Note: the PDK is modified. The flow below ran on IHP SG13G2 with a modified .lib file, in which the cells' delays, pin capacitances and power were randomly rescaled. The results are therefore not those of the original IHP SG13G2. The other PDK files (.lef, .gds, wire RC) are unchanged.

===== src/rtl/pattern_log_pkg.sv =====
// Shared defaults, the FIFO entry layout and a saturating-increment helper
// for the pattern-detect event logger.
package pattern_log_pkg;

    localparam int unsigned DEF_DATA_W = 21;
    localparam int unsigned DEF_TS_W   = 16;
    localparam int unsigned DEF_DEPTH  = 8;
    localparam int unsigned DEF_CNT_W  = 16;

    typedef struct packed {
        logic [DEF_TS_W-1:0]   ts;
        logic [DEF_DATA_W-1:0] data;
    } log_entry_t;

    // Increments val by one unless it already holds the all-ones value of a width-bit counter.
    function automatic logic [31:0] sat_inc(input logic [31:0] val, input int unsigned width);
        logic [31:0] max_v;
        max_v = 32'hFFFF_FFFF >> (32'd32 - width);
        if (val == max_v) begin
            sat_inc = val;
        end else begin
            sat_inc = val + 32'd1;
        end
    endfunction

endpackage


===== src/rtl/pattern_log_fifo.sv =====
// Synchronous show-ahead FIFO. The head is held in a register so that it keeps
// its last value once the FIFO runs empty.
module pattern_log_fifo #(
    parameter int unsigned W     = 37,
    parameter int unsigned DEPTH = 8
) (
    input  logic                       clk,
    input  logic                       rst_n,
    input  logic                       clr_i,
    input  logic                       push_i,
    input  logic                       pop_i,
    input  logic [W-1:0]               wdata_i,
    output logic [W-1:0]               rdata_o,
    output logic                       valid_o,
    output logic                       full_o,
    output logic                       empty_o,
    output logic [$clog2(DEPTH):0]     level_o
);

    localparam int unsigned AW = $clog2(DEPTH);
    localparam int unsigned LW = AW + 1;

    logic [W-1:0]  mem_q [DEPTH];
    logic [AW-1:0] wr_ptr_q, wr_ptr_d;
    logic [AW-1:0] rd_ptr_q, rd_ptr_d;
    logic [LW-1:0] level_q, level_d;
    logic [W-1:0]  head_q, head_d;
    logic          valid_q, valid_d;
    logic          full_s, empty_s, do_push_s, do_pop_s;

    assign full_s  = (level_q == LW'(DEPTH));
    assign empty_s = (level_q == {LW{1'b0}});

    // Next pointers, level and head; the head is taken from the write data when
    // the entry being pushed becomes the new head in the same cycle.
    always_comb begin
        do_pop_s  = pop_i & ~empty_s;
        do_push_s = push_i & (~full_s | do_pop_s);
        wr_ptr_d  = wr_ptr_q;
        rd_ptr_d  = rd_ptr_q;
        level_d   = level_q;
        head_d    = head_q;
        if (clr_i) begin
            wr_ptr_d = {AW{1'b0}};
            rd_ptr_d = {AW{1'b0}};
            level_d  = {LW{1'b0}};
        end else begin
            wr_ptr_d = wr_ptr_q + AW'(do_push_s);
            rd_ptr_d = rd_ptr_q + AW'(do_pop_s);
            level_d  = level_q + LW'(do_push_s) - LW'(do_pop_s);
            if (level_d == {LW{1'b0}}) begin
                head_d = head_q;
            end else if ((level_q == {LW{1'b0}}) || ((level_q == LW'(1'b1)) && do_pop_s)) begin
                head_d = wdata_i;
            end else begin
                head_d = mem_q[rd_ptr_d];
            end
        end
        valid_d = (level_d != {LW{1'b0}});
    end

    // Control state and registered head.
    always_ff @(posedge clk or negedge rst_n) begin
        if (!rst_n) begin
            wr_ptr_q <= {AW{1'b0}};
            rd_ptr_q <= {AW{1'b0}};
            level_q  <= {LW{1'b0}};
            head_q   <= {W{1'b0}};
            valid_q  <= 1'b0;
        end else begin
            wr_ptr_q <= wr_ptr_d;
            rd_ptr_q <= rd_ptr_d;
            level_q  <= level_d;
            head_q   <= head_d;
            valid_q  <= valid_d;
        end
    end

    // Entry storage.
    always_ff @(posedge clk or negedge rst_n) begin
        if (!rst_n) begin
            for (int i = 0; i < int'(DEPTH); i++) begin
                mem_q[i] <= {W{1'b0}};
            end
        end else if (do_push_s && !clr_i) begin
            mem_q[wr_ptr_q] <= wdata_i;
        end else begin
            mem_q[wr_ptr_q] <= mem_q[wr_ptr_q];
        end
    end

    assign rdata_o = head_q;
    assign valid_o = valid_q;
    assign full_o  = full_s;
    assign empty_o = empty_s;
    assign level_o = level_q;

endmodule


===== src/rtl/pattern_event_logger.sv =====
// Timestamps rising edges of the pattern-detect flag, queues {ts, C} for a
// valid/ready consumer and keeps saturating debug statistics.
module pattern_event_logger
    import pattern_log_pkg::*;
#(
    parameter int unsigned DATA_W = DEF_DATA_W,
    parameter int unsigned TS_W   = DEF_TS_W,
    parameter int unsigned DEPTH  = DEF_DEPTH,
    parameter int unsigned CNT_W  = DEF_CNT_W
) (
    input  logic                     clk,
    input  logic                     rst_n,
    input  logic [DATA_W-1:0]        C,
    input  logic                     pattern_detection,
    input  logic                     clear,
    output logic                     evt_valid,
    input  logic                     evt_ready,
    output logic [DATA_W-1:0]        evt_data,
    output logic [TS_W-1:0]          evt_ts,
    output logic [$clog2(DEPTH):0]   fifo_level,
    output logic [CNT_W-1:0]         event_cnt,
    output logic [CNT_W-1:0]         max_run,
    output logic [CNT_W-1:0]         drop_cnt
);

    localparam int unsigned EW = TS_W + DATA_W;

    logic [TS_W-1:0]  ts_q, ts_d;
    logic             pd_q;
    logic [CNT_W-1:0] run_q, run_d;
    logic [CNT_W-1:0] max_q, max_d;
    logic [CNT_W-1:0] evt_cnt_q, evt_cnt_d;
    logic [CNT_W-1:0] drop_q, drop_d;
    logic             event_s, push_s, pop_s, drop_s;
    logic             fifo_full_s, fifo_empty_s;
    logic [EW-1:0]    head_s;

    assign event_s = pattern_detection & ~pd_q;
    assign pop_s   = evt_ready & ~fifo_empty_s & ~clear;
    assign push_s  = event_s & ~clear;
    // A full FIFO still accepts an event when the head leaves in the same cycle.
    assign drop_s  = push_s & fifo_full_s & ~pop_s;

    // Timestamp and statistics next state; clear wins over events but not over the timestamp.
    always_comb begin
        ts_d      = ts_q + TS_W'(1'b1);
        run_d     = run_q;
        max_d     = max_q;
        evt_cnt_d = evt_cnt_q;
        drop_d    = drop_q;
        if (clear) begin
            run_d     = {CNT_W{1'b0}};
            max_d     = {CNT_W{1'b0}};
            evt_cnt_d = {CNT_W{1'b0}};
            drop_d    = {CNT_W{1'b0}};
        end else begin
            if (pattern_detection) begin
                run_d = CNT_W'(sat_inc(32'(run_q), CNT_W));
            end else begin
                run_d = {CNT_W{1'b0}};
            end
            if (run_d > max_q) begin
                max_d = run_d;
            end else begin
                max_d = max_q;
            end
            if (event_s) begin
                evt_cnt_d = CNT_W'(sat_inc(32'(evt_cnt_q), CNT_W));
            end else begin
                evt_cnt_d = evt_cnt_q;
            end
            if (drop_s) begin
                drop_d = CNT_W'(sat_inc(32'(drop_q), CNT_W));
            end else begin
                drop_d = drop_q;
            end
        end
    end

    // Timestamp, edge-detect and statistics registers.
    always_ff @(posedge clk or negedge rst_n) begin
        if (!rst_n) begin
            ts_q      <= {TS_W{1'b0}};
            pd_q      <= 1'b0;
            run_q     <= {CNT_W{1'b0}};
            max_q     <= {CNT_W{1'b0}};
            evt_cnt_q <= {CNT_W{1'b0}};
            drop_q    <= {CNT_W{1'b0}};
        end else begin
            ts_q      <= ts_d;
            pd_q      <= pattern_detection;
            run_q     <= run_d;
            max_q     <= max_d;
            evt_cnt_q <= evt_cnt_d;
            drop_q    <= drop_d;
        end
    end

    pattern_log_fifo #(
        .W     (EW),
        .DEPTH (DEPTH)
    ) u_fifo (
        .clk     (clk),
        .rst_n   (rst_n),
        .clr_i   (clear),
        .push_i  (push_s),
        .pop_i   (pop_s),
        .wdata_i ({ts_q, C}),
        .rdata_o (head_s),
        .valid_o (evt_valid),
        .full_o  (fifo_full_s),
        .empty_o (fifo_empty_s),
        .level_o (fifo_level)
    );

    assign evt_ts    = head_s[EW-1:DATA_W];
    assign evt_data  = head_s[DATA_W-1:0];
    assign event_cnt = evt_cnt_q;
    assign max_run   = max_q;
    assign drop_cnt  = drop_q;

endmodule

===== config.mk =====
export PLATFORM = ihp-sg13g2
export DESIGN_NAME = pattern_event_logger
export DESIGN_NICKNAME = d
export VERILOG_FILES = /design/src/rtl/pattern_log_pkg.sv /design/src/rtl/pattern_log_fifo.sv /design/src/rtl/pattern_event_logger.sv
export SDC_FILE = /design/constraint.sdc
export NUM_CORES = 1
export LEC_CHECK = 0
export BUFFER_PORTS_ARGS = -buffer_cell sg13g2_buf_2
export CAP_MARGIN = 30
export CORE_MARGIN = 20
export CORE_UTILIZATION = 55
export CTS_BUF_LIST = sg13g2_buf_4
export DETAILED_ROUTE_END_ITERATION = 8
export LIB_FILES = /design/modified/sg13g2_stdcell_typ_1p20V_25C.lib
export PLACE_DENSITY = 0.72
export SLEW_MARGIN = 25
export SYNTH_ARGS = -nofsm -noshare
export SYNTH_HDL_FRONTEND = slang
export SYNTH_SLANG_ARGS = --single-unit

===== constraint.sdc =====
create_clock -name clk -period 3.48 [get_ports clk]
set_input_delay 0.348 -clock clk [delete_from_list [all_inputs] [get_ports clk]]
set_output_delay 0.348 -clock clk [all_outputs]
set_load 0.02 [all_outputs]

===== ihp-sg13g2_excerpts/config.mk =====
# From ihp-sg13g2/config.mk (excerpt)
# A value set with ?= is a default, which the design's own settings replace.
export DONT_USE_CELLS += \
sg13g2_lgcp_1 \
sg13g2_sighold \
sg13g2_slgcp_1 \
sg13g2_dfrbp_2
export IO_PLACER_V ?= Metal2
export IO_PLACER_H ?= Metal3
export MIN_ROUTING_LAYER    ?= Metal2
export MAX_ROUTING_LAYER    ?= Metal5

===== ihp-sg13g2_excerpts/tech.lef =====
# From ihp-sg13g2/lef/sg13g2_tech.lef (excerpt)
LAYER Metal2
  TYPE ROUTING ;
  DIRECTION VERTICAL ;
  PITCH 0.48 ;
  WIDTH 0.20 ;
END Metal2
LAYER Metal3
  TYPE ROUTING ;
  DIRECTION HORIZONTAL ;
  PITCH 0.42 ;
  WIDTH 0.20 ;
END Metal3
LAYER Metal4
  TYPE ROUTING ;
  DIRECTION VERTICAL ;
  PITCH 0.48 ;
  WIDTH 0.20 ;
END Metal4
LAYER Metal5
  TYPE ROUTING ;
  DIRECTION HORIZONTAL ;
  PITCH 0.42 ;
  WIDTH 0.20 ;
END Metal5
# From ihp-sg13g2/lef/sg13g2_stdcell.lef (excerpt)
SITE CoreSite
  CLASS CORE ;
  SIZE 0.48 BY 3.78 ;
END CoreSite

===== ihp-sg13g2_excerpts/setRC.tcl =====
# From ihp-sg13g2/setRC.tcl (excerpt)
# Resistance in kohm and capacitance in pF, per um of wire. Final timing uses extracted values instead.
set_layer_rc -layer Metal2 -resistance 2.53519E-03 -capacitance 1.69121E-04
set_layer_rc -layer Metal3 -resistance 1.54329E-03 -capacitance 1.82832E-04
set_layer_rc -layer Metal4 -resistance 6.31424E-04 -capacitance 1.66454E-04
set_layer_rc -layer Metal5 -resistance 6.84051E-04 -capacitance 8.57431E-05
set_wire_rc -signal -resistance 2.07259E-03 -capacitance 1.73072E-04
set_wire_rc -clock -resistance 2.48603E-03 -capacitance 1.44812E-04

===== ihp-sg13g2_excerpts/modified/cells.lib =====
/* modified .lib (not the original values) */
/* An excerpt, not the whole library; the values are the modified ones that the flow read. Cells:
   for some kinds of gate, the type with the most instances after synthesis of the first run. It
   also covers part of the worst setup path after layout of the first run. Some of that path's arcs
   have their delay table, with only the index points near the path's slews and loads. Where several
   tables fit an arc's edges, the slowest sets its delay; tables that set no delay on this path are
   left out. Further tables are examples, with their first few index points only. Other cells,
   attributes and tables are omitted. */
/* /design/modified/sg13g2_stdcell_typ_1p20V_25C.lib (modified) */
library (sg13g2_stdcell_typ_1p20V_25C) {
  delay_model : table_lookup;
  capacitive_load_unit (1,pf);
  leakage_power_unit : "1pW";
  time_unit : "1ns";
  voltage_unit : "1V";
  input_threshold_pct_fall : 50;
  input_threshold_pct_rise : 50;
  nom_voltage : 1.2;
  output_threshold_pct_fall : 50;
  output_threshold_pct_rise : 50;
  slew_lower_threshold_pct_fall : 20;
  slew_lower_threshold_pct_rise : 20;
  slew_upper_threshold_pct_fall : 80;
  slew_upper_threshold_pct_rise : 80;
  power_lut_template (POWER_7x7ds1) {
    variable_1 : input_transition_time;
    variable_2 : total_output_net_capacitance;
  }
  lu_table_template (TIMING_DELAY_7x7ds1) {
    variable_1 : input_net_transition;
    variable_2 : total_output_net_capacitance;
  }
  power_lut_template (passive_POWER_7x1ds1) {
    variable_1 : input_transition_time;
  }
  cell (sg13g2_a21oi_2) {
    area : 14.5152;
    pin (Y) {
      direction : "output";
      function : "!((A1*A2)+B1)";
      max_capacitance : 0.6;
      timing () {
        related_pin : "A1";
        timing_sense : negative_unate;
        timing_type : combinational;
        cell_rise (TIMING_DELAY_7x7ds1) {
          index_1 ("0.0186, 0.0966");
          index_2 ("0.0468, 0.078");
          values ( \
            "0.21958, 0.330872", \
            "0.259398, 0.371257" \
          );
        }
      }
    }
    pin (A1) {
      direction : "input";
      capacitance : 0.00691752;
    }
    pin (A2) {
      direction : "input";
      capacitance : 0.00723553;
    }
    pin (B1) {
      direction : "input";
      capacitance : 0.00671173;
    }
  }
  cell (sg13g2_a22oi_1) {
    area : 10.8486;
    cell_leakage_power : 274.953;
    pin (Y) {
      direction : "output";
      function : "!((A1*A2)+(B1*B2))";
      max_capacitance : 0.3;
    }
    pin (A1) {
      direction : "input";
      capacitance : 0.0036933;
    }
    pin (A2) {
      direction : "input";
      capacitance : 0.00368387;
    }
    pin (B1) {
      direction : "input";
      capacitance : 0.00361507;
    }
    pin (B2) {
      direction : "input";
      capacitance : 0.00358831;
    }
  }
  cell (sg13g2_and2_1) {
    area : 9.072;
    cell_leakage_power : 206.415;
    pin (X) {
      direction : "output";
      function : "(A*B)";
      max_capacitance : 0.3;
    }
    pin (A) {
      direction : "input";
      capacitance : 0.00266969;
    }
    pin (B) {
      direction : "input";
      capacitance : 0.00266293;
    }
  }
  cell (sg13g2_and4_1) {
    area : 14.5152;
    pin (X) {
      direction : "output";
      function : "(A*B*C*D)";
      max_capacitance : 0.3;
      timing () {
        related_pin : "C";
        timing_sense : positive_unate;
        timing_type : combinational;
        cell_rise (TIMING_DELAY_7x7ds1) {
          index_1 ("0.0966, 0.174");
          index_2 ("0.0234, 0.039");
          values ( \
            "0.368759, 0.436463", \
            "0.402617, 0.470505" \
          );
        }
      }
    }
    pin (A) {
      direction : "input";
      capacitance : 0.00248826;
    }
    pin (B) {
      direction : "input";
      capacitance : 0.00262058;
    }
    pin (C) {
      direction : "input";
      capacitance : 0.00261575;
    }
    pin (D) {
      direction : "input";
      capacitance : 0.00262411;
    }
  }
  cell (sg13g2_buf_1) {
    area : 7.2576;
    cell_leakage_power : 125.761;
    pin (X) {
      direction : "output";
      function : "A";
      max_capacitance : 0.3;
      timing () {
        related_pin : "A";
        timing_sense : positive_unate;
        timing_type : combinational;
        cell_rise (TIMING_DELAY_7x7ds1) {
          index_1 ("0.0966, 0.174, 0.3294");
          index_2 ("0.001, 0.0234, 0.039");
          values ( \
            "0.104548, 0.188027, 0.243023", \
            "0.130773, 0.215182, 0.270072", \
            "0.167464, 0.255407, 0.310194" \
          );
        }
      }
    }
    pin (A) {
      direction : "input";
      capacitance : 0.00226339;
    }
  }
  cell (sg13g2_dfrbpq_1) {
    area : 48.9888;
    cell_leakage_power : 668.776;
    pin (Q) {
      direction : "output";
      function : "IQ";
      max_capacitance : 0.3;
      timing () {
        related_pin : "CLK";
        timing_sense : non_unate;
        timing_type : rising_edge;
        cell_rise (TIMING_DELAY_7x7ds1) {
          index_1 ("0.0186, 0.0966");
          index_2 ("0.001, 0.0234, 0.039");
          values ( \
            "0.179759, 0.254789, 0.304603", \
            "0.222965, 0.298657, 0.348604" \
          );
        }
      }
    }
    pin (CLK) {
      direction : "input";
      capacitance : 0.00268659;
      internal_power () {
        rise_power (passive_POWER_7x1ds1) {
          index_1 ("0.0186, 0.0966");
          values ( \
            "0.0102735, 0.00991427" \
          );
        }
      }
    }
    pin (D) {
      direction : "input";
      capacitance : 0.00137703;
    }
    pin (RESET_B) {
      direction : "input";
      capacitance : 0.00493406;
    }
    ff (IQ,IQN) {
      clear : "RESET_B'";
      clocked_on : "CLK";
      next_state : "D";
    }
  }
  cell (sg13g2_inv_1) {
    area : 5.4432;
    cell_leakage_power : 63.0032;
    pin (Y) {
      direction : "output";
      function : "!(A)";
      max_capacitance : 0.3;
      timing () {
        related_pin : "A";
        timing_sense : negative_unate;
        timing_type : combinational;
        cell_rise (TIMING_DELAY_7x7ds1) {
          index_1 ("0.0186, 0.0966, 0.174");
          index_2 ("0.001, 0.0234");
          values ( \
            "0.0226212, 0.0933866", \
            "0.0438167, 0.140117", \
            "0.0544052, 0.177133" \
          );
        }
      }
    }
    pin (A) {
      direction : "input";
      capacitance : 0.00283878;
    }
  }
  cell (sg13g2_mux2_1) {
    area : 18.144;
    cell_leakage_power : 234.022;
    pin (X) {
      direction : "output";
      function : "(!S*A0)+(S*A1)";
      max_capacitance : 0.3;
      timing () {
        related_pin : "S";
        timing_sense : negative_unate;
        timing_type : combinational;
        when : "(A0 * !A1)";
        cell_fall (TIMING_DELAY_7x7ds1) {
          index_1 ("0.0186, 0.0966, 0.174");
          index_2 ("0.001, 0.0234");
          values ( \
            "0.202366, 0.298839", \
            "0.251108, 0.347476", \
            "0.282168, 0.378363" \
          );
        }
      }
      internal_power () {
        related_pin : "S";
        rise_power (POWER_7x7ds1) {
          index_1 ("0.0186, 0.0966, 0.174");
          index_2 ("0.001, 0.0234");
          values ( \
            "0.0087137, 0.00907908", \
            "0.00862601, 0.00897286", \
            "0.00859606, 0.00887494" \
          );
        }
      }
    }
    pin (A0) {
      direction : "input";
      capacitance : 0.00222444;
    }
    pin (A1) {
      direction : "input";
      capacitance : 0.00230769;
    }
    pin (S) {
      direction : "input";
      capacitance : 0.00404025;
    }
  }
  cell (sg13g2_nand2_1) {
    area : 7.2576;
    cell_leakage_power : 155.179;
    pin (Y) {
      direction : "output";
      function : "!(A*B)";
      max_capacitance : 0.3;
    }
    pin (A) {
      direction : "input";
      capacitance : 0.00230874;
    }
    pin (B) {
      direction : "input";
      capacitance : 0.0023825;
    }
  }
  cell (sg13g2_nand4_1) {
    area : 10.8864;
    pin (Y) {
      direction : "output";
      function : "!(A*B*C*D)";
      max_capacitance : 0.3;
      timing () {
        related_pin : "B";
        timing_sense : negative_unate;
        timing_type : combinational;
        cell_fall (TIMING_DELAY_7x7ds1) {
          index_1 ("0.0966, 0.174, 0.3294");
          index_2 ("0.001, 0.0234");
          values ( \
            "0.125265, 0.36278", \
            "0.149041, 0.401958", \
            "0.183397, 0.473208" \
          );
        }
      }
    }
    pin (A) {
      direction : "input";
      capacitance : 0.00229682;
    }
    pin (B) {
      direction : "input";
      capacitance : 0.00240827;
    }
    pin (C) {
      direction : "input";
      capacitance : 0.00242326;
    }
    pin (D) {
      direction : "input";
      capacitance : 0.00239947;
    }
  }
  cell (sg13g2_nor2_1) {
    area : 7.2576;
    cell_leakage_power : 141.799;
    pin (Y) {
      direction : "output";
      function : "!(A+B)";
      max_capacitance : 0.3;
      timing () {
        related_pin : "A";
        timing_sense : negative_unate;
        timing_type : combinational;
        cell_rise (TIMING_DELAY_7x7ds1) {
          index_1 ("0.0186, 0.0966, 0.174");
          index_2 ("0.001, 0.0234, 0.039");
          values ( \
            "0.0406895, 0.167729, 0.254815", \
            "0.0636423, 0.197919, 0.285297", \
            "0.076114, 0.22426, 0.312753" \
          );
        }
      }
    }
    pin (A) {
      direction : "input";
      capacitance : 0.00319271;
    }
    pin (B) {
      direction : "input";
      capacitance : 0.00306501;
    }
  }
  cell (sg13g2_o21ai_1) {
    area : 9.072;
    cell_leakage_power : 245.682;
    pin (Y) {
      direction : "output";
      function : "!((A1+A2)*B1)";
      max_capacitance : 0.3;
      timing () {
        related_pin : "A1";
        timing_sense : negative_unate;
        timing_type : combinational;
        cell_rise (TIMING_DELAY_7x7ds1) {
          index_1 ("0.0966, 0.174");
          index_2 ("0.001, 0.0234");
          values ( \
            "0.151604, 0.407091", \
            "0.181076, 0.451186" \
          );
        }
      }
      internal_power () {
        related_pin : "B1";
        rise_power (POWER_7x7ds1) {
          index_1 ("0.0186, 0.0966, 0.174");
          index_2 ("0.001, 0.0234, 0.039");
          values ( \
            "0.00208863, 0.002722, 0.0027126", \
            "0.00189948, 0.00243091, 0.00247898", \
            "0.00208235, 0.00225251, 0.00242068" \
          );
        }
      }
    }
    pin (A1) {
      direction : "input";
      capacitance : 0.00380985;
    }
    pin (A2) {
      direction : "input";
      capacitance : 0.00377488;
    }
    pin (B1) {
      direction : "input";
      capacitance : 0.00362688;
    }
  }
  cell (sg13g2_or2_1) {
    area : 9.072;
    cell_leakage_power : 106.852;
    pin (X) {
      direction : "output";
      function : "(A+B)";
      max_capacitance : 0.3;
      timing () {
        related_pin : "A";
        timing_sense : positive_unate;
        timing_type : combinational;
        cell_rise (TIMING_DELAY_7x7ds1) {
          index_1 ("0.0186, 0.0966");
          index_2 ("0.001, 0.0234");
          values ( \
            "0.0772224, 0.167607", \
            "0.128137, 0.219238" \
          );
        }
      }
    }
    pin (A) {
      direction : "input";
      capacitance : 0.001975;
    }
    pin (B) {
      direction : "input";
      capacitance : 0.0018377;
    }
  }
  cell (sg13g2_xnor2_1) {
    area : 14.5152;
    cell_leakage_power : 194.767;
    pin (Y) {
      direction : "output";
      function : "!(A^B)";
      max_capacitance : 0.3;
      timing () {
        related_pin : "A";
        timing_sense : non_unate;
        timing_type : combinational;
        cell_rise (TIMING_DELAY_7x7ds1) {
          index_1 ("0.0186, 0.0966, 0.174");
          index_2 ("0.001, 0.0234, 0.039");
          values ( \
            "0.0919294, 0.315041, 0.467026", \
            "0.138475, 0.369405, 0.522006", \
            "0.16739, 0.41636, 0.570279" \
          );
        }
      }
    }
    pin (A) {
      direction : "input";
      capacitance : 0.00663371;
    }
    pin (B) {
      direction : "input";
      capacitance : 0.00600421;
    }
  }
}

Results with the modified .lib:
## The excerpt's cells in the synthesized netlist of the first run

Cells by type:

| library cell | count | area of all instances (um^2) |
|---|---|---|
| dfrbpq_1 | 425 | 20,820.2 |
| nand2_1 | 235 | 1,705.5 |
| o21ai_1 | 234 | 2,122.8 |
| buf_1 | 210 | 1,524.1 |
| nor2_1 | 189 | 1,371.7 |
| mux2_1 | 165 | 2,993.8 |
| a22oi_1 | 158 | 1,714.1 |
| nand4_1 | 50 | 544.3 |
| xnor2_1 | 37 | 537.1 |
| inv_1 | 36 | 196.0 |
| and2_1 | 17 | 154.2 |
| or2_1 | 6 | 54.4 |
| and4_1 | 4 | 58.1 |
| a21oi_2 | 1 | 14.5 |
| other types (20) | 404 | 6,573.6 |
| total | 2,171 | 40,384.4 |

## Slew, load and delay along the final worst setup path of the first run

Extracted parasitics: loads include the wires, and delays are computed at the effective capacitance, not at the whole load.

| launch | value |
|---|---|
| kind | reg2reg |
| launch clock arrival | 0.6002 ns |

Arcs:

| library cell | timing arc | transitions | wire delay to the input (ns) | input slew (ns) | load capacitance (pF) | arc delay (ns) | output arrival (ns) |
|---|---|---|---|---|---|---|---|
| dfrbpq_1 | CLK to Q | rise to rise | 0.0000 | 0.0667 | 0.0300 | 0.3026 | 0.9029 |
| and4_1 | C to X | rise to rise | 0.0002 | 0.1461 | 0.0241 | 0.3930 | 1.2961 |
| buf_1 | A to X | rise to rise | 0.0002 | 0.1732 | 0.0296 | 0.2367 | 1.5330 |
| a21oi_1 | A1 to Y | rise to fall | 0.0004 | 0.1603 | 0.0084 | 0.1531 | 1.6865 |
| o21ai_1 | A1 to Y | fall to rise | 0.0001 | 0.1079 | 0.0032 | 0.1814 | 1.8679 |
| nand4_1 | B to Y | rise to fall | 0.0000 | 0.1184 | 0.0116 | 0.2458 | 2.1138 |
| o21ai_1 | A2 to Y | fall to rise | 0.0001 | 0.2384 | 0.0035 | 0.2260 | 2.3400 |
| nand4_1 | D to Y | rise to fall | 0.0000 | 0.1668 | 0.0110 | 0.2686 | 2.6086 |
| a21o_1 | B1 to X | fall to fall | 0.0001 | 0.2094 | 0.0083 | 0.2164 | 2.8250 |
| a21oi_2 | A1 to Y | fall to rise | 0.0001 | 0.0558 | 0.0548 | 0.2658 | 3.0910 |
| buf_1 | A to X | rise to rise | 0.0004 | 0.3027 | 0.0227 | 0.2458 | 3.3372 |
| mux2_1 | S to X | rise to fall | 0.0002 | 0.1285 | 0.0056 | 0.2837 | 3.6211 |

| end of the path | value |
|---|---|
| arrival time | 3.6212 ns |
| data required time | 3.9524 ns |
| slack | 0.3313 ns |

Results with the modified .lib:
==> results of run 1 <==
[area by class of cell]
cell class,count,area (sq um)
sequential,425,20800
fill,3618,28500
clock inverter,42,263
inverter,36,196
multi-input combinational,1453,17100
timing repair buffer,415,3370
clock buffer,97,1410
[cells in the final DEF, fill, tap and decap left out, types with 6 or more instances in the layout]
cell / count
or2_1: 6
buf_2: 145
nor2b_1: 24
nor4_1: 38
mux4_1: 71
a221oi_1: 9
and2_1: 17
nor3_1: 16
nand3_1: 30
nor2_1: 189
mux2_1: 165
buf_4: 100
buf_1: 260
inv_1: 63
nand2_1: 235
and3_1: 7
nand4_1: 50
o21ai_1: 234
inv_2: 13
a22oi_1: 158
a21o_1: 44
nand2b_1: 40
xnor2_1: 37
a21oi_1: 44
xor2_1: 25
dfrbpq_1: 425
[routing by layer]
layer | up-vias | part of all wire | global-route usage
Metal2 | 8776 | 0.49 | 0.264
Metal4 | 17 | 0.048 | 0.00205
Metal1 | 8642 | - | -
Metal5 | - | 0.0012 | 0
Metal3 | 680 | 0.46 | 0.176
[repair_timing]
item	in CTS	in global routing
hold buffers	2	3
setup buffers	0	3
gates resized for setup	0	1
endpoints found under the setup margin	0	11
endpoints found under the hold margin	4	3
[worst paths after layout]
path                            depth (start not counted)                             end                      startpoint
worst max register to register                         11         max_run[15]$_DFFE_PN0P_              run_q[2]$_DFF_PN0_
worst min register to register                          1  u_fifo.rdata_o[20]$_DFFE_PN0P_  u_fifo.rdata_o[20]$_DFFE_PN0P_
max in group asynchronous                               6       event_cnt[13]$_DFFE_PN0P_                           rst_n
worst max-delay path                                   11         max_run[15]$_DFFE_PN0P_              run_q[2]$_DFF_PN0_
min in group asynchronous                               2   u_fifo.mem_q[274]$_DFFE_PN0P_                           rst_n
worst min-delay path                                    4   u_fifo.rdata_o[9]$_DFFE_PN0P_                            C[9]
[metrics by stage]
step            util  power, W  setup WS, ps  cells
5_1_grt        0.603    0.0121          59.5   2468
6_report       0.603    0.0117           331   2468
3_3_place_gp   0.578   0.00923           259   2321
3_5_place_dp   0.578   0.00931           205   2321
4_1_cts        0.601    0.0117           160   2462
2_1_floorplan      -   0.00863           780   2171
[flip-flops by register name, indices dropped and copies added, names as in the netlist]
signal / count
u_fifo.mem_q: 296
u_fifo.rdata_o: 37
drop_cnt: 16
event_cnt: 16
max_run: 16
run_q: 16
ts_q: 16
u_fifo.level_o: 4
u_fifo.rd_ptr_q: 3
u_fifo.wr_ptr_q: 3
pd_q: 1
u_fifo.valid_o: 1
[cell families (layout without fill, tap and decap cells)]
logic type	Yosys count	after routing
DFF	425	425
xor gates and xnor gates	62	62
AOI/OAI and AO/OA	490	490
buffers and inverters	293	590
muxes	236	236
and+or+nand+nor	665	665
[report_power, final]
| part | switching (W) | internal (W) |
|---|---|---|
| Sequential | 0.000356 | 0.00687 |
| Clock | 0.00120 | 0.00128 |
| Combinational | 0.00105 | 0.000951 |
[worst reg2reg max path: cells and delay by family, from the launching register on]
family	cells	stage delay [ps]
compound gates	5	1050
simple gates	3	910
buf+inv	2	490
flops	1	300
mux	1	280
==> results.yml, run 1 <==
synth:
  syn_avg_cell_area_sq_um: 18.6
  synthTopCellsByArea: "dfrbpq_1 52%, mux2_1 7.4%, mux4_1 6.7%, o21ai_1 5.3%, a22oi_1 4.2%"
  synth_top_area_cell: "dfrbpq_1"
  synth_compound_area_frac: 0.122
  synthXorXnorAreaFrac: 0.0223
  yosysMostFrequentCell: "dfrbpq_1"
  ys_seq_elements: 425
  synthTopCellsByCount: "425 x dfrbpq_1, 235 x nand2_1, 234 x o21ai_1"
  yosys_most_used_dff: "dfrbpq_1"
  synthesis.nets: 2197
  netlist_area_sq_um: 40400
  ys_seq_area_frac: 0.516
  synth_top_cell_area_share: 0.516
  yosys.cell_types.count: 34
  yosysWarnings: 1
  netlist_instances: 2171
  synth-simple-area-share: 0.137
  synthMuxAreaShare: 0.141
  synth_comb_area_leader: "multiplexers"
placed_design:
  gp_congestion: 0.507
  portBuffers: 115
  place_area_sq_um: 41400
  place_hpwl_um: 61400
setup_path:
  end_kind: "register"
  cp.required_ps: 3950
  critPathMaxFanout: 7
  r2r_slack_ps: 330
  critical_path_class: "reg2reg"
  critical-path-top-delay-family: "compound AO/OA/AOI/OAI gates"
  cp-start-kind: "register"
  max_stage_delay_ps: 390
  worstPathArrival_ps: 3620
  path_cells: "and4_1 -> buf_1 -> a21oi_1 -> o21ai_1 -> nand4_1 -> o21ai_1 -> nand4_1 -> a21o_1 -> a21oi_2 -> buf_1 -> mux2_1"
  slowest_stage: "and4_1"
  path_buf_inv: 2
clocking:
  cts_made_buffers: 91
  clockBufferDepth: 3
  cts.sinks: 425
  clk_pin_slew_ps: 70
  root_buffer: "buf_4"
  htree_levels: 4
  clkLatencyLatePin_ps: 610
  cts_tree: "done"
sta:
  setup_violations: 0
  worst_slew_pin_slew_ps: 915
  relSlewSlack: 0.635
  max_freq_mhz: 318
  whs_ps: 64.4
  skew_ps: 33.2
  tns_ps: 0
  period_needed_ps: 3150
  finalMaxSlewViolations: 0
  rsz0062_at_grt: "false"
  hold_viol_final: 0
  timing.final.crit_share: 0.905
  drv_fanout: 1
finish:
  num-nets-final: 2448
  drive_gt1_frac: 0.109
  area_growth_syn_to_layout_pct: 6.85
  finish.instance_area_sq_um: 43200
  antenna_cells: 0
routing:
  drt_pre_antenna_iters: 5
  drc: 0
  vias: 18115
  wirelength_um: 82800
  wirelength_metal2_um: 40800
  drt_iter0_markers: 1192
  postRouteAntennaNets: 0
  wl_metal3_um: 37800
  detail_route.wl_per_cell_um: 33.5
  dr_wl_metal4_um: 4010
  avgViaCountPerCell: 7.34
power:
  vdd_drop_max_v: 0.00617
  pwr_density_cell_nw_per_um2: 271
  p_leak_nw: 3690
grt:
  grt_pass1_wl_um: 128000
  grt.total_usage: 0.108
  gr-total-overflow: 0
  antenna_found_initial: 0
  grt_pass1_vias: 17904
  grt_max_degree: 17
floorplanning:
  core_sq_um: 71600
  rows: 70
  start_util: 0.564
  dieArea_sq_um: 96700
  fp.dieH_um: 311
  die_w_um: 311
  ios: 116
  tap_cells: 0
hold_path:
  hp-class: "in2reg"
run_status:
  status: "finished, violations left"
  violations: "fanout limit"
job:
  cap_violations: 0
Power figures use the tool's default switching activity.
==> run 2, diff against run 1 <==
--- a/config.mk
+++ b/config.mk
@@ -13,5 +13,6 @@
 export DETAILED_ROUTE_END_ITERATION = 8
 export LIB_FILES = /design/modified/sg13g2_stdcell_typ_1p20V_25C.lib
-export PLACE_DENSITY = 0.72
+export MAX_ROUTING_LAYER = Metal4
+export PLACE_DENSITY = 0.75
 export SLEW_MARGIN = 25
 export SYNTH_ARGS = -nofsm -noshare
==> constraint.sdc (replaced) <==
create_clock -name clk -period 3.48 [get_ports clk]
set_input_delay 0.348 -clock clk [delete_from_list [all_inputs] [get_ports clk]]
set_output_delay 0.348 -clock clk [all_outputs]
set_load 0.01 [all_outputs]
Results with the modified .lib:
==> run 2 against run 1 <==
  * The flow still finishes with violations (fanout limit)
  * Fmax is 1.6% lower
  * Global-route usage grew 4.0 points
  * Combinational power down 3%
  * Power decreased by 0.67%
  * Core utilization increased by 0.061 points
  * Critical path depth decreased by 1
  * Register-to-register slack got worse by 50 ps
  * Sequential share of layout area is essentially flat
  * First-iteration DRC count shrank 6.5%
  * Clock-buffer cell count stayed put
  * Critical endpoint is now max_run[4]$_DFFE_PN0P_
==> results.yml, run 2 (synthesis gave the netlist of run 1 again) <==
run_status:
  status: "finished, violations left"
  violations: "fanout limit"
sta:
  drv_fanout: 1
  relSlewSlack: 0.670
  timing.final.crit_share: 0.919
  hold_viol_final: 0
  worst_slew_pin_slew_ps: 828
  rsz0062_at_grt: "false"
  tns_ps: 0
  max_freq_mhz: 313
  period_needed_ps: 3200
  finalMaxSlewViolations: 0
  skew_ps: 30.7
  layout_setup_ws_ps: 281
  setup_violations: 0
clocking:
  clockBufferDepth: 3
  cts_tree: "done"
  htree_levels: 4
  cts_made_buffers: 89
  cts.sinks: 425
  clkLatencyLatePin_ps: 600
  root_buffer: "buf_4"
  clk_pin_slew_ps: 60
finish:
  mostFrequentLayoutCell: "dfrbpq_1"
  final_cell_mix: "425 x dfrbpq_1, 259 x buf_1, 235 x nand2_1"
  finish.instance_area_sq_um: 43200
  area_growth_syn_to_layout_pct: 6.96
  utilization: 0.603
  largest_register_ffs: 296
  antenna_cells: 0
  top_register: "u_fifo.mem_q"
  drive_gt1_frac: 0.108
  num-nets-final: 2448
setup_path:
  path_cells: "nand4_1 -> nor4_1 -> mux2_1 -> xnor2_1 -> nor4_2 -> nand4_1 -> a21o_1 -> a21oi_2 -> buf_1 -> mux2_1"
  critical_path_class: "reg2reg"
  r2r_slack_ps: 280
  critPathMaxFanout: 8
  cp-start-kind: "register"
  slowest_stage: "nand4_1"
  max_stage_delay_ps: 450
  end_kind: "register"
  worstPathArrival_ps: 3650
  cp.required_ps: 3930
floorplanning:
  ios: 116
  rows: 70
  tap_cells: 0
  start_util: 0.564
  die_w_um: 311
  fp.dieH_um: 311
  core_sq_um: 71600
  dieArea_sq_um: 96700
routing:
  postRouteAntennaNets: 0
  detail_route.wl_per_cell_um: 33.2
  dr_wl_metal4_um: 3510
  drt_pre_antenna_iters: 5
  drc: 0
  wirelength_metal2_um: 41000
  vias: 17826
  avgViaCountPerCell: 7.23
  drt_iter0_markers: 1115
  wl_metal3_um: 37400
  wirelength_um: 81900
power:
  vdd_drop_max_v: 0.00339
  p_leak_nw: 3690
  pwr_density_cell_nw_per_um2: 269
grt:
  antenna_found_initial: 0
  grt_pass1_wl_um: 127000
  grt.total_usage: 0.148
  grt_pass1_vias: 18234
  grt_max_degree: 17
  gr-total-overflow: 0
placed_design:
  gp_congestion: 0.633
  pre_cts_slack_ps: 269
  portBuffers: 115
  place_hpwl_um: 61100
  place_area_sq_um: 41400
job:
  cap_violations: 0
hold_path:
  hp-class: "in2reg"
==> run 2: cell types whose count changed in the layout (fill, tap and decap cells not counted), sizes merged <==
cell,delta
inv,-6
dlygate4sd3,+3
buf,-1
==> run 2: path summary, 6_finish.rpt <==
path,from,endpoint,cells after the start
max in group asynchronous,rst_n,u_fifo.mem_q[91]$_DFFE_PN0P_,5
min in group asynchronous,rst_n,u_fifo.mem_q[213]$_DFFE_PN0P_,2
setup / recovery,run_q[2]$_DFF_PN0_,max_run[4]$_DFFE_PN0P_,10
hold reg to reg,u_fifo.rdata_o[35]$_DFFE_PN0P_,u_fifo.rdata_o[35]$_DFFE_PN0P_,2
setup reg to reg,run_q[2]$_DFF_PN0_,max_run[4]$_DFFE_PN0P_,10
hold / removal,C[11],u_fifo.rdata_o[11]$_DFFE_PN0P_,4
==> run 2: critical path, delay by kind of cell (launching register included) <==
| family | cells | cell delay [ps] |
|---|---|---|
| xor+xnor | 1 | 230 |
| mux | 2 | 720 |
| simple gates | 4 | 1230 |
| compound gates | 2 | 310 |
| buf+inv | 1 | 280 |
| flops | 1 | 300 |
==> run 2: cell type report <==
cell class / instances / area (sq um)
clock inverter: 36 / 227
clock buffer: 97 / 1410
sequential: 425 / 20800
multi-input combinational: 1453 / 17100
timing repair buffer: 417 / 3450
fill: 3585 / 28400
inverter: 36 / 196
==> run 2: power by group <==
part | switching (W) | internal [W]
registers | 0.000363 | 0.00687
logic | 0.000987 | 0.000960
clock network | 0.00117 | 0.00127
==> run 2: what timing repair did <==
item                                    4_1_cts  5_1_grt
hold buffers                                  1        7
gates resized for setup                       0        1
hold endpoints to repair                      1        7
endpoints found under the setup margin        0       16
setup buffers                                 0        0
==> run 2: metrics by stage <==
step           total power, W  hold WS [ps]  cells
5_1_grt                0.0120          3.18   2464
2_1_floorplan         0.00856           344   2171
3_5_place_dp          0.00926           361   2323
4_1_cts                0.0116          17.1   2457
6_report               0.0116          64.6   2464
3_3_place_gp          0.00919           349   2323
==> run 2: per-layer routing <==
metal   vias to the layer above  GRT usage  share of wire
Metal5                        -          -              0
Metal4                        0    0.00380          0.043
Metal3                      618      0.176           0.46
Metal2                     8565      0.257           0.50
Metal1                     8643          -              -
